## config.mk

```make
export PLATFORM = asap7
export DESIGN_NAME = tdm_demux_8
export DESIGN_NICKNAME = d
export VERILOG_FILES = /design/src/rtl/tdm_demux_8.sv
export SDC_FILE = /design/constraint.sdc
export NUM_CORES = 1
export LEC_CHECK = 0
export BUFFER_PORTS_ARGS = -buffer_cell BUFx4_ASAP7_75t_R
export CELL_PAD_IN_SITES_DETAIL_PLACEMENT = 1
export CELL_PAD_IN_SITES_GLOBAL_PLACEMENT = 2
export CORE_ASPECT_RATIO = 1.75
export CORE_UTILIZATION = 39
export CORNER = TC
export DETAILED_ROUTE_END_ITERATION = 16
export PLACE_DENSITY_LB_ADDON = 0.1
export RECOVER_POWER = 25
export REMOVE_ABC_BUFFERS = 1
export SYNTH_ARGS = -nofsm -noshare
export SYNTH_HDL_FRONTEND = slang
export SYNTH_SLANG_ARGS = --single-unit
```

## constraint.sdc

```tcl
# times in ps, capacitances in fF
create_clock -name clk -period 270 [get_ports clk]
set_input_delay 40.5 -clock clk [delete_from_list [all_inputs] [get_ports clk]]
set_output_delay 40.5 -clock clk [all_outputs]
set_load 0.5 [all_outputs]
```

## src/rtl/tdm_demux_8.sv

```systemverilog
`default_nettype none
// ============================================================================
//  Module      : tdm_demux_8
//  Description : Eight-slot serial TDM frame demultiplexer. Serial bits that
//                arrive with din_valid are gathered slot by slot into a shadow
//                register. A finished frame is published on d_out together
//                with a one-cycle frame_valid pulse. Frames are aborted with a
//                one-cycle frame_err pulse when a new start-of-frame arrives
//                mid-frame, or when the input stays idle for too long.
//  Revision    : 1.0  initial release
// ============================================================================
module tdm_demux_8 #(
    parameter int IDLE_LIMIT = 15        // max consecutive idle cycles mid-frame (1..255)
) (
    input  logic       clk,
    input  logic       rst_n,
    input  logic       din,
    input  logic       din_valid,
    input  logic       sof,
    output logic [2:0] s,
    output logic [7:0] d_out,
    output logic       frame_valid,
    output logic       frame_err,
    output logic       busy
);

    // ------------------------------------------------------------------------
    // Constants
    // ------------------------------------------------------------------------
    localparam logic [0:0] c_st_idle    = 1'b0;
    localparam logic [0:0] c_st_collect = 1'b1;

    localparam logic [2:0] c_last_slot  = 3'd7;

    // The abort fires on the edge that would make the idle count equal
    // IDLE_LIMIT, so the count is compared against IDLE_LIMIT-1.
    localparam logic [7:0] c_limit_m1   = 8'(IDLE_LIMIT - 1);

    // ------------------------------------------------------------------------
    // State and datapath registers
    // ------------------------------------------------------------------------
    logic [0:0] r_state;
    logic [6:0] r_shadow;      // slots 0..6; slot 7 goes straight to d_out
    logic [7:0] r_idle_cnt;    // consecutive idle cycles inside a frame

    // ------------------------------------------------------------------------
    // Next-state / next-value wires
    // ------------------------------------------------------------------------
    logic [0:0] w_state_nxt;
    logic [6:0] w_shadow_nxt;
    logic [7:0] w_idle_cnt_nxt;
    logic [2:0] w_s_nxt;
    logic [7:0] w_d_out_nxt;
    logic       w_frame_valid_nxt;
    logic       w_frame_err_nxt;
    logic       w_busy_nxt;

    // Qualified input events
    logic       w_bit_sof;     // valid bit that starts a frame
    logic       w_bit_data;    // valid bit that continues a frame
    logic       w_last_bit;    // valid continuation bit for slot 7
    logic       w_timeout;     // idle gap has reached the limit this edge

    assign w_bit_sof  = din_valid &  sof;
    assign w_bit_data = din_valid & ~sof;
    assign w_last_bit = w_bit_data & (s == c_last_slot);
    assign w_timeout  = (r_state == c_st_collect) & ~din_valid
                        & (r_idle_cnt == c_limit_m1);

    // State register: asynchronous reset forces IDLE at once
    always_ff @(posedge clk or negedge rst_n) begin
        if (!rst_n) begin
            r_state <= c_st_idle;
        end else begin
            r_state <= w_state_nxt;
        end
    end

    // Next-state logic: enter on sof, leave on frame completion or idle timeout
    always_comb begin
        w_state_nxt = r_state;
        case (r_state)
            c_st_idle: begin
                if (w_bit_sof) begin
                    w_state_nxt = c_st_collect;
                end
            end
            c_st_collect: begin
                // A mid-frame sof restarts the frame but stays in COLLECT.
                if (w_last_bit || w_timeout) begin
                    w_state_nxt = c_st_idle;
                end
            end
            default: begin
                w_state_nxt = c_st_idle;
            end
        endcase
    end

    // Output and datapath next values for every input event in each state
    always_comb begin
        w_shadow_nxt      = r_shadow;
        w_idle_cnt_nxt    = r_idle_cnt;
        w_s_nxt           = s;
        w_d_out_nxt       = d_out;
        w_frame_valid_nxt = 1'b0;
        w_frame_err_nxt   = 1'b0;

        case (r_state)
            c_st_idle: begin
                // Outside a frame only sof matters; the idle count stays cleared.
                w_idle_cnt_nxt = 8'd0;
                if (w_bit_sof) begin
                    w_shadow_nxt[0] = din;
                    w_s_nxt         = 3'd1;
                end
            end

            c_st_collect: begin
                if (din_valid) begin
                    // Any valid bit ends an idle gap.
                    w_idle_cnt_nxt = 8'd0;
                    if (sof) begin
                        // Restart: drop the partial frame, keep d_out, report it.
                        w_frame_err_nxt = 1'b1;
                        w_shadow_nxt[0] = din;
                        w_s_nxt         = 3'd1;
                    end else if (s == c_last_slot) begin
                        // Slot 7 completes the frame; publish it directly.
                        w_d_out_nxt       = {din, r_shadow};
                        w_frame_valid_nxt = 1'b1;
                        w_s_nxt           = 3'd0;
                    end else begin
                        w_shadow_nxt[s] = din;
                        w_s_nxt         = s + 3'd1;
                    end
                end else if (w_timeout) begin
                    // Input went silent too long: abandon the frame.
                    w_frame_err_nxt = 1'b1;
                    w_s_nxt         = 3'd0;
                    w_idle_cnt_nxt  = 8'd0;
                end else begin
                    w_idle_cnt_nxt = r_idle_cnt + 8'd1;
                end
            end

            default: begin
                w_s_nxt        = 3'd0;
                w_idle_cnt_nxt = 8'd0;
            end
        endcase

        w_busy_nxt = (w_state_nxt == c_st_collect);
    end

    // Registered outputs and datapath; reset clears everything, including shadow
    always_ff @(posedge clk or negedge rst_n) begin
        if (!rst_n) begin
            r_shadow    <= 7'd0;
            r_idle_cnt  <= 8'd0;
            s           <= 3'd0;
            d_out       <= 8'h00;
            frame_valid <= 1'b0;
            frame_err   <= 1'b0;
            busy        <= 1'b0;
        end else begin
            r_shadow    <= w_shadow_nxt;
            r_idle_cnt  <= w_idle_cnt_nxt;
            s           <= w_s_nxt;
            d_out       <= w_d_out_nxt;
            frame_valid <= w_frame_valid_nxt;
            frame_err   <= w_frame_err_nxt;
            busy        <= w_busy_nxt;
        end
    end

endmodule
`default_nettype wire
```

# [After elaboration in Yosys (flattened, before gate mapping)]
# Index checks and enable logic that the tools add are counted.
# Widths: inputs -> output; s select.
[classes] bitwise=9 n_mul=0 reduce_logical=6 shift=0 addsub=2 muxes=28 div=0 magnitude_cmp=2 eq_ne=6
[ops] operator="$mux 8" n=2
[ops] operator="$pmux 8 s2" n=1
[ops] operator="$mux 1" n=15
[ops] operator="$mux 3" n=5
[ops] operator="$add 8x1->8 const B" n=1
[ops] operator="$eq 8x4->1 const B" n=1
[ops] operator="$reduce_and 4->1" n=2
[ops] operator="$bwmux 7" n=1
[ops] operator="$pmux 3 s2" n=1
[ops] operator="$and 1x1->1" n=5
[ops] operator="$lt 3x4->1 const B" n=1
[ops] operator="$ne 2x2->1 const B" n=2
[ops] operator="$not 1->1" n=4
[ops] operator="$pmux 1 s2" n=2
[ops] operator="$add 3x1->3 const B" n=1
[ops] operator="$demux 1 s3" n=1
[ops] operator="$eq 3x3->1 const B" n=1
[ops] operator="$ge 3x1->1 const B" n=1
[ops] operator="$ne 3x2->1 const B" n=1
[ops] operator="$ne 3x3->1 const B" n=1
[ops] operator="$reduce_and 3->1" n=1
[ops] operator="$reduce_and 2->1" n=1
[ops] operator="$logic_and 1x1->1" n=1
[ops] operator="$logic_or 1x1->1" n=1
[totals] regBits=29 input_bits=5 n_memories=0 latch_bits=0 wordCells=61 ram_bits=0 output_inout_bits=14 mem_bits_ro=0

# [Longest topological paths before layout]
# Gate-level depths: netlist (run 1).
[depth] depth_word=9 ltp_mapped=6 depth_no_buf=4

# [Worst setup path after synthesis (run 1)]
# No wires, ideal clock.
[synth_path] path_kind="register -> register" start="register s[1]" end="register d_out[7]" synth_period_minus_slack_ps=245.0 t_arrival_ps=226.2 path_stages_with_launch=7 setup_ps=18.8 setup_slack_ps=25.0 n_path_buf=2 t_required_ps=251.2 cell_sequence="DFFASRHQNx1 > BUFx6f > OR2x2 > OR5x1 > BUFx6f > NAND2x1 > OA21x2"
[synth_via] elab_chain_cells=2
[synth_lines] item="from (decl)" line="20" text="output logic [2:0] s,"
[synth_lines] item="from (signal assigned)" line="169" text="s <= w_s_nxt;"
[synth_lines] item="$eq 3x3->1" line="128" text="end else if (s == c_last_slot) begin"
[synth_lines] item="$reduce_and 4->1 (no source line)"
[synth_lines] item="to (signal assigned)" line="170" text="d_out <= w_d_out_nxt;"
[synth_lines] item="to (decl)" line="21" text="output logic [7:0] d_out,"
# Every way passes these cells.
# A chain may end at the register's enable or synchronous reset.

# [Worst setup path after layout (run 1)]
[layout_path] start="register r_idle_cnt[0]" end="register r_idle_cnt[4]"
[layout_via] elab_chain_cells=5 word_cells_on_any_way=6 cone_classes="add/sub: 1; eq/ne: 1; mux: 3; bitwise: 1"
[layout_lines] item="from (decl)" line="44" text="logic [7:0] r_idle_cnt;"
[layout_lines] item="from (signal assigned)" line="168" text="r_idle_cnt <= w_idle_cnt_nxt;"
[layout_lines] item="parallel branches: the longest is 2 deep, another holds $add 8x1->8"
[layout_lines] item="$mux 8 (*)" line="137" text="end else if (w_timeout) begin"
[layout_lines] item="$mux 8 (*)" line="120" text="if (din_valid) begin"
[layout_lines] item="$pmux 8 s2 (*)" line="109" text="case (r_state)"
[layout_lines] item="named net w_idle_cnt_nxt[4]" line="51" text="logic [7:0] w_idle_cnt_nxt;"
# Mark *: on every way through the listed nets, which the timed path passes.

==> results of run 1 <==
==> Yosys cell counts (all sizes together) <==
master	instances
DFFASRHQN	29
INV	22
NAND2	13
AND3	10
AND2	9
OA21	9
AO21	7
AOI21	6
BUF	6
NOR2	6
AND4	5
OR2	5
OR5	4
OAI21	2
OR3	2
XOR2	2
AND5	1
AO221	1
AO222	1
AO22	1
OA211	1
OR4	1
TIEHI	1
==> worst register-to-register path, delay by kind of cell (launching register included) <==
kind / cells / stage delay (ps)
buffers and inverters: 2 / 40
flip-flops: 1 / 77
AND/OR/NAND/NOR: 3 / 121
==> registers in the layout, summed over array words and instances, names as in the netlist <==
register	count
r_idle_cnt	8
s	3
frame_valid	1
busy	1
frame_err	1
d_out	8
r_shadow	7
==> worst max-delay path by stage <==
stage                                        from                 endpoint  cells past startpoint
final                     r_idle_cnt[0]$_DFF_PN0_  r_idle_cnt[4]$_DFF_PN0_                      5
after global routing      r_idle_cnt[0]$_DFF_PN0_  r_idle_cnt[4]$_DFF_PN0_                      5
after CTS                 r_idle_cnt[0]$_DFF_PN0_  r_idle_cnt[4]$_DFF_PN0_                      5
after detailed placement  r_idle_cnt[0]$_DFF_PN0_  r_idle_cnt[4]$_DFF_PN0_                      5
after global placement    r_idle_cnt[0]$_DFF_PN0_  r_idle_cnt[4]$_DFF_PN0_                      5
after floorplan                  s[1]$_DFFE_PN0P_     d_out[0]$_DFFE_PN0P_                      4
==> through the flow <==
| step | hold slack (ps) | setup slack, ps | setup TNS, ps |
|---|---|---|---|
| 2_1_floorplan | 19.3 | -5.58 | -22.3 |
| 3_3_place_gp | 56.0 | 21.6 | 0 |
| 3_5_place_dp | 56.4 | 17.5 | 0 |
| 4_1_cts | 13.1 | 15.3 | 0 |
| 5_1_grt | 22.0 | 7.32 | 0 |
| 6_report | 23.5 | 15.8 | 0 |
==> cells by family after synthesis <==
kind of cell              after synthesis
xor gates and xnor gates                2
other                                   1
DFF                                    29
AOI/OAI and AO/OA                      28
buffers and inverters                  28
and+or+nand+nor                        56
==> area by class of cell <==
class                           instances  area [um^2]  area share
Clock buffer                            7        0.612      0.0229
Tap cell                               70         2.04      0.0764
Tie cell                               29         1.27      0.0475
Timing Repair Buffer                   24         2.32      0.0868
Sequential cell                        29         11.0       0.412
Multi-Input combinational cell         86         8.49       0.318
Inverter                               22        0.991      0.0371
==> where the power goes <==
| group | internal (mW) | switching (mW) |
|---|---|---|
| clock | 0.0348 | 0.0400 |
| combinational | 0.0468 | 0.0383 |
| sequential | 0.132 | 0.0151 |
| total | 0.214 | 0.0934 |
==> metal layers <==
layer  track usage  vias to the layer above  routed length [um]
M1               -                      552                   -
M2           0.109                      824                 135
M3           0.141                       44                 238
M4          0.0152                       14                  19
M5          0.0212                        0                  11
M6               0                        0                   0
M7               0                        -                   0
==> out/results.tsv, run 1 <==
metric	value	unit
Layout Utilization	0.513	
Power Density	11500	mW/mm^2
Core Region	52.1	um^2
top post-synthesis cells by area	DFFASRHQNx1, NAND2x1, INVx1	
reg2reg setup slack	16	ps
ratio of cells with drive above 1 in the final layout	0.299	
hold buffer count at CTS	1	
H-tree levels	2	
Setup-failing EPs final	0	
Final ANT Viol Nets	0	
number of iterations in the first detailed-routing pass	2	
Die Wd	7.57	um
CTS sink cnt	29	
Die Area	88.9	um^2
CP Class	reg2reg	
hpwl dp	315	um
Yosys top cell area share	0.519	
total chip power	0.307	mW
Worst-path clk slew	27	ps
CP dominant cell by count	AND3x1	
vias per cell	5.37	
DR iter-0 viols	17	
IO Pins	19	
total track usage	0.0597	
Slew @ Worst Pin	125	ps
Adder-Cell Fraction of Synth Area	0	
GPL Wtd Cong	0.514	
vias in the first global route	1464	
initial core utilization	0.407	
Leak	18.9	nW
final non-filler cell total	267	
first-pass GRT wire length	685	um
Vias	1434	
drt wl/cell	1.51	um
largest family of logic cells by synthesized area	simple AND/OR/NAND/NOR gates	
CTS max path bufs	2	
Cells after Synth	144	
CP endpoint kind	flop	
Mapped Area	21.2	um^2
CTS root buf	BUFx2	
simple-gate share of the synthesized area	0.242	
crit path DAT	285	ps
Crit Reg-Reg Startpoint	r_idle_cnt[0]$_DFF_PN0_	
chip height	11.7	um
R2R Path End	r_idle_cnt[4]$_DFF_PN0_	
Finished Cell Area	26.7	um^2
Synth cell types	25	
area share of xor/xnor cells in the synthesized design	0.0152	
CTS tree	done	
final wirelength	404	um
post-synthesis compound-gate area fraction	0.143	
reg2reg path depth	5	
biggest area consumer among synthesized cells	DFFASRHQNx1	
filler cell count	377	
Max Slew Vio Count	0	
register area share after synthesis	0.519	
area grow syn2layout	26.2	%
Overflow after GRT	0	
PortBufs	18	
crit-path leading delay family	simple AND/OR/NAND/NOR gates	
Max VDD drop	4.36	mV
most frequent cells in the layout	DFFASRHQNx1, TIEHIx1, INVx1, BUFx4, NAND2x1	
post_cts resized	0	
DRC	0	
CP bufs+invs	2	
Worst Hold Class	in2async	
Mapped Avg Cell Area	0.147	um^2
worst endpoint required time	301	ps
Rel. slew slack	0.610	
fin crit period	254	ps
outcome	complete, no violations	
flip-flop and latch count after synthesis	29	
Cell Rows	35	
Setup Skew	3.90	ps
Placed Area	26.1	um^2
final hold violation count	0	
Max stage delay on crit path	77	ps
pin count of the biggest net entering global routing	30	
f_max	3930	MHz
CP cell instances	BUFx3 > INVx1 > OR5x1 > AND3x1 > AND3x1	
fin nets	202	
Synth warnings	1	
worst-path maximum fanout	9	
Clk Latency, worst-skew pair	48	ps
max-cap check violation count	0	
Inst Count DP	259	
Post-CTS Setup Inserts	0	
Num CTS Buffers	5	
slowest CP cell	DFFASRHQNx1	
diode count	0	
Tcrit/Tclk final	0.941	
startpoint types	flop	
RSZ-0062 raised after global routing	no	
Note: power is estimated with default switching activity, not from simulation.
==> inputs of run 2 (changes only) <==
CTS_BUF_LIST = BUFx16f_ASAP7_75t_R   (was not set)
SKIP_LAST_GASP = 1   (was not set)
==> out/results.tsv, run 2 (same netlist as run 1, synthesis figures left out) <==
metric	value	unit
Max VDD drop	6.37	mV
CTS sink cnt	29	
Placement Setup Slack	17.5	ps
max-cap check violation count	0	
Clk Latency, worst-skew pair	38	ps
DRC	0	
sequential share of power	0.357	
outcome	complete, no violations	
final wirelength	406	um
Leak	20.8	nW
fin nets	201	
post_cts resized	0	
Num CTS Buffers	5	
hold buffer count at CTS	0	
Power Density	15000	mW/mm^2
Int Power	0.309	mW
Core Region	52.1	um^2
f_max	3970	MHz
initial core utilization	0.407	
GPL Wtd Cong	0.514	
Setup-failing EPs final	0	
area grow syn2layout	31.0	%
fin crit period	252	ps
CP Class	reg2reg	
Top Registers	d_out (8), r_idle_cnt (8), r_shadow (7)	
Max Slew Vio Count	0	
Die Wd	7.57	um
crit path DAT	271	ps
worst endpoint required time	289	ps
most frequent cells in the layout	DFFASRHQNx1, TIEHIx1, INVx1, BUFx4, NAND2x1	
CP endpoint kind	flop	
Final ANT Viol Nets	0	
worst setup margin	17.9	ps
IO Pins	19	
chip height	11.7	um
CTS max path bufs	2	
NetSw	0.108	mW
first-pass GRT wire length	688	um
pin count of the biggest net entering global routing	30	
Logic pwr share	0.204	
Rel. slew slack	0.610	
worst-path maximum fanout	9	
Worst Hold Class	in2async	
Setup Skew	1.96	ps
clock power share	0.439	
Post-CTS Setup Inserts	0	
Die Area	88.9	um^2
Overflow after GRT	0	
Tcrit/Tclk final	0.934	
vias in the first global route	1461	
CTS root buf	BUFx16f	
final non-filler cell total	266	
reg2reg setup slack	18	ps
Inst Count DP	259	
Slew @ Worst Pin	125	ps
Vias	1435	
final hold violation count	0	
switching share of total power	0.258	
RSZ-0062 raised after global routing	no	
number of iterations in the first detailed-routing pass	2	
startpoint types	flop	
diode count	0	
Cell Rows	35	
H-tree levels	2	
CTS tree	done	
hpwl dp	315	um
ratio of cells with drive above 1 in the final layout	0.291	
DR iter-0 viols	22	
drt wl/cell	1.53	um
Worst-path clk slew	9	ps
vias per cell	5.39	
total track usage	0.0601	
PortBufs	18	
[run 2: changes by cell type in the layout (fill, tap and decap cells not counted)]
cell and delta:
INVx2 +1, INVx1 +1, BUFx2 -7, BUFx8 -1
BUFx16f +5
[run 2: final timing paths]
check / depth (start not counted) / end / from
min in group clk: 2 / r_shadow[3]$_DFFE_PN0P_ / din
worst min-delay path: 1 / r_shadow[1]$_DFFE_PN0P_ / rst_n
worst min register to register: 1 / d_out[6]$_DFFE_PN0P_ / r_shadow[6]$_DFFE_PN0P_
worst max register to register: 5 / r_idle_cnt[4]$_DFF_PN0_ / r_idle_cnt[0]$_DFF_PN0_
max in group asynchronous: 1 / s[0]$_DFFE_PN0P_ / rst_n
worst max-delay path: 5 / r_idle_cnt[4]$_DFF_PN0_ / r_idle_cnt[0]$_DFF_PN0_
[run 2: routing by layer]
metal	up-vias	wire length [um]	track usage
M7	-	0	0
M2	830	133	0.110
M4	13	20	0.0152
M3	42	241	0.142
M5	0	11	0.0212
M1	550	-	-
M6	0	0	0
[run 2: power by group through the flow]
stage | Clock (mW) | Sequential (mW) | Combinational (mW)
after floorplan | 0 | 0.152 | 0.0534
after global placement | 0 | 0.151 | 0.0851
after detailed placement | 0 | 0.151 | 0.0855
after CTS | 0.186 | 0.149 | 0.0861
after global routing | 0.189 | 0.151 | 0.0906
final | 0.183 | 0.149 | 0.0849
[run 2: through the flow]
step	utilization	TNS, ps	total power [mW]	hold slack [ps]	cell area [um^2]
after floorplan	-	-22.3	0.205	19.3	21.7
after global placement	0.501	0	0.236	56.0	26.1
after global routing	0.533	0	0.430	25.4	27.7
after CTS	0.533	0	0.421	15.1	27.8
final	0.533	0	0.417	22.9	27.7
after detailed placement	0.501	0	0.236	56.4	26.1
[run 2: cell type report]
type,count,area [um^2]
fill,370,24.3
sequential,29,11.0
multi-input combinational,86,8.49
timing repair buffer,23,2.25
tap,70,2.04
clock buffer,5,1.60
tie,29,1.27
inverter,22,0.991
clock inverter,2,0.102
[run 2: worst max-delay path, cell delays in order, from the launching register on]
cell         delay, ps
DFFASRHQNx1         71
BUFx3               30
INVx1                9
OR5x1               31
AND3x1              53
AND3x1              36
==> inputs of run 3 (changes only) <==
--- a/config.mk
+++ b/config.mk
@@ -8,2 +8,3 @@
 export BUFFER_PORTS_ARGS = -buffer_cell BUFx4_ASAP7_75t_R
+export CAP_MARGIN = 20
 export CELL_PAD_IN_SITES_DETAIL_PLACEMENT = 1
==> constraint.sdc (replaced) <==
# times in ps, capacitances in fF
create_clock -name clk -period 270 [get_ports clk]
set_input_delay 13.5 -clock clk [delete_from_list [all_inputs] [get_ports clk]]
set_output_delay 13.5 -clock clk [all_outputs]
set_load 0.5 [all_outputs]
==> out/results.tsv, run 3 (same netlist as run 1, synthesis figures left out) <==
metric	value	unit
most frequent cells in the layout	DFFASRHQNx1, TIEHIx1, INVx1, BUFx4, NAND2x1	
Finished Cell Area	27.9	um^2
vias in the first global route	1491	
M4 WL	28	um
number of cells on the critical path	4	
Max VDD drop	9.34	mV
f_max	4070	MHz
R2R Path End	r_idle_cnt[7]$_DFF_PN0_	
hpwl dp	317	um
CTS sink cnt	29	
GPL Wtd Cong	0.514	
Rel. slew slack	0.596	
CP cell instances	OR5x1 > OR3x1 > XOR2x2 > AND2x2	
hold slack	10.1	ps
Final ANT Viol Nets	0	
Inst Count DP	259	
DR iter-0 viols	24	
crit path DAT	266	ps
Layout Utilization	0.536	
final wirelength	403	um
CP endpoint kind	flop	
final non-filler cell total	268	
Placed Area	26.1	um^2
final setup TNS	0	ps
ratio of cells with drive above 1 in the final layout	0.303	
PortBufs	18	
CP Class	reg2reg	
worst endpoint required time	291	ps
slowest CP cell	DFFASRHQNx1	
H-tree levels	2	
outcome	complete, no violations	
crit-path leading delay family	simple AND/OR/NAND/NOR gates	
Die Wd	7.57	um
Setup Skew	1.78	ps
Worst-path clk slew	9	ps
max-cap check violation count	0	
CTS tree	done	
IO Pins	19	
post_cts resized	0	
vias per cell	5.23	
Worst Hold Class	in2async	
DRC	0	
initial core utilization	0.407	
diode count	0	
final hold violation count	0	
pin count of the biggest net entering global routing	30	
CP bufs+invs	0	
routed length on M3	229	um
Max stage delay on crit path	71	ps
fin crit period	246	ps
Post-CTS Setup Inserts	0	
Overflow after GRT	0	
Crit Reg-Reg Startpoint	r_idle_cnt[0]$_DFF_PN0_	
Top Registers	d_out (8), r_idle_cnt (8), r_shadow (7)	
Cell Rows	35	
Leak	20.9	nW
DRT M2 WL	133	um
Power Density	15200	mW/mm^2
chip height	11.7	um
Core Region	52.1	um^2
area grow syn2layout	31.7	%
drt wl/cell	1.50	um
Slew @ Worst Pin	129	ps
fin nets	202	
startpoint types	flop	
Tcrit/Tclk final	0.910	
reg2reg setup slack	24	ps
total chip power	0.423	mW
number of iterations in the first detailed-routing pass	3	
Placement Setup Slack	25.9	ps
Clk Latency, worst-skew pair	39	ps
CTS root buf	BUFx16f	
worst-path maximum fanout	4	
Max Slew Vio Count	0	
CTS max path bufs	2	
RSZ-0062 raised after global routing	no	
reg2reg path depth	4	
first-pass GRT wire length	691	um
Vias	1401	
Num CTS Buffers	5	
Die Area	88.9	um^2
total track usage	0.0611	
worst setup margin	24.4	ps
Setup-failing EPs final	0	
[run 3: changes by cell type in the layout (fill, tap and decap cells not counted), sizes merged]
cell	previous run	this run
BUF	28	29
INV	24	25
[run 3: worst max path at each step]
stage | startpoint | to | slack, ps
3_5_place_dp | r_idle_cnt[0]$_DFF_PN0_ | r_idle_cnt[2]$_DFF_PN0_ | 26
2_1_floorplan | s[1]$_DFFE_PN0P_ | d_out[0]$_DFFE_PN0P_ | -6
5_1_grt | r_idle_cnt[0]$_DFF_PN0_ | r_idle_cnt[4]$_DFF_PN0_ | 15
4_1_cts | r_idle_cnt[0]$_DFF_PN0_ | r_idle_cnt[7]$_DFF_PN0_ | 24
6_report | r_idle_cnt[0]$_DFF_PN0_ | r_idle_cnt[7]$_DFF_PN0_ | 24
3_3_place_gp | r_idle_cnt[3]$_DFF_PN0_ | r_idle_cnt[7]$_DFF_PN0_ | 27
[run 3: cell type report]
cell class / instances / area (um^2)
tie: 29 / 1.27
multi-input combinational: 86 / 8.49
clock buffer: 5 / 1.60
clock inverter: 3 / 0.175
tap: 70 / 2.04
inverter: 22 / 0.991
sequential: 29 / 11.0
timing repair buffer: 24 / 2.32
fill: 379 / 24.2
[run 3: worst register-to-register path, stage by stage (launching register included)]
cell	delay, ps
DFFASRHQNx1	71
OR5x1	63
OR3x1	39
XOR2x2	36
AND2x2	19
[run 3: power by group]
part           total [mW]  internal [mW]  switching [mW]
clock network       0.188          0.130          0.0581
registers           0.149          0.134          0.0150
logic              0.0862         0.0468          0.0394
[run 3: repair_timing]
| action | in CTS | in global routing |
|---|---|---|
| hold buffers | 1 | 0 |
| endpoints found under the setup margin | 0 | 0 |
| endpoints found under the hold margin | 29 | 0 |
[run 3: metal layers]
metal  share of wire  GRT usage
M7                 0          0
M6                 0          0
M5             0.032     0.0230
M4             0.069     0.0216
M3              0.57      0.141
M2              0.33      0.110
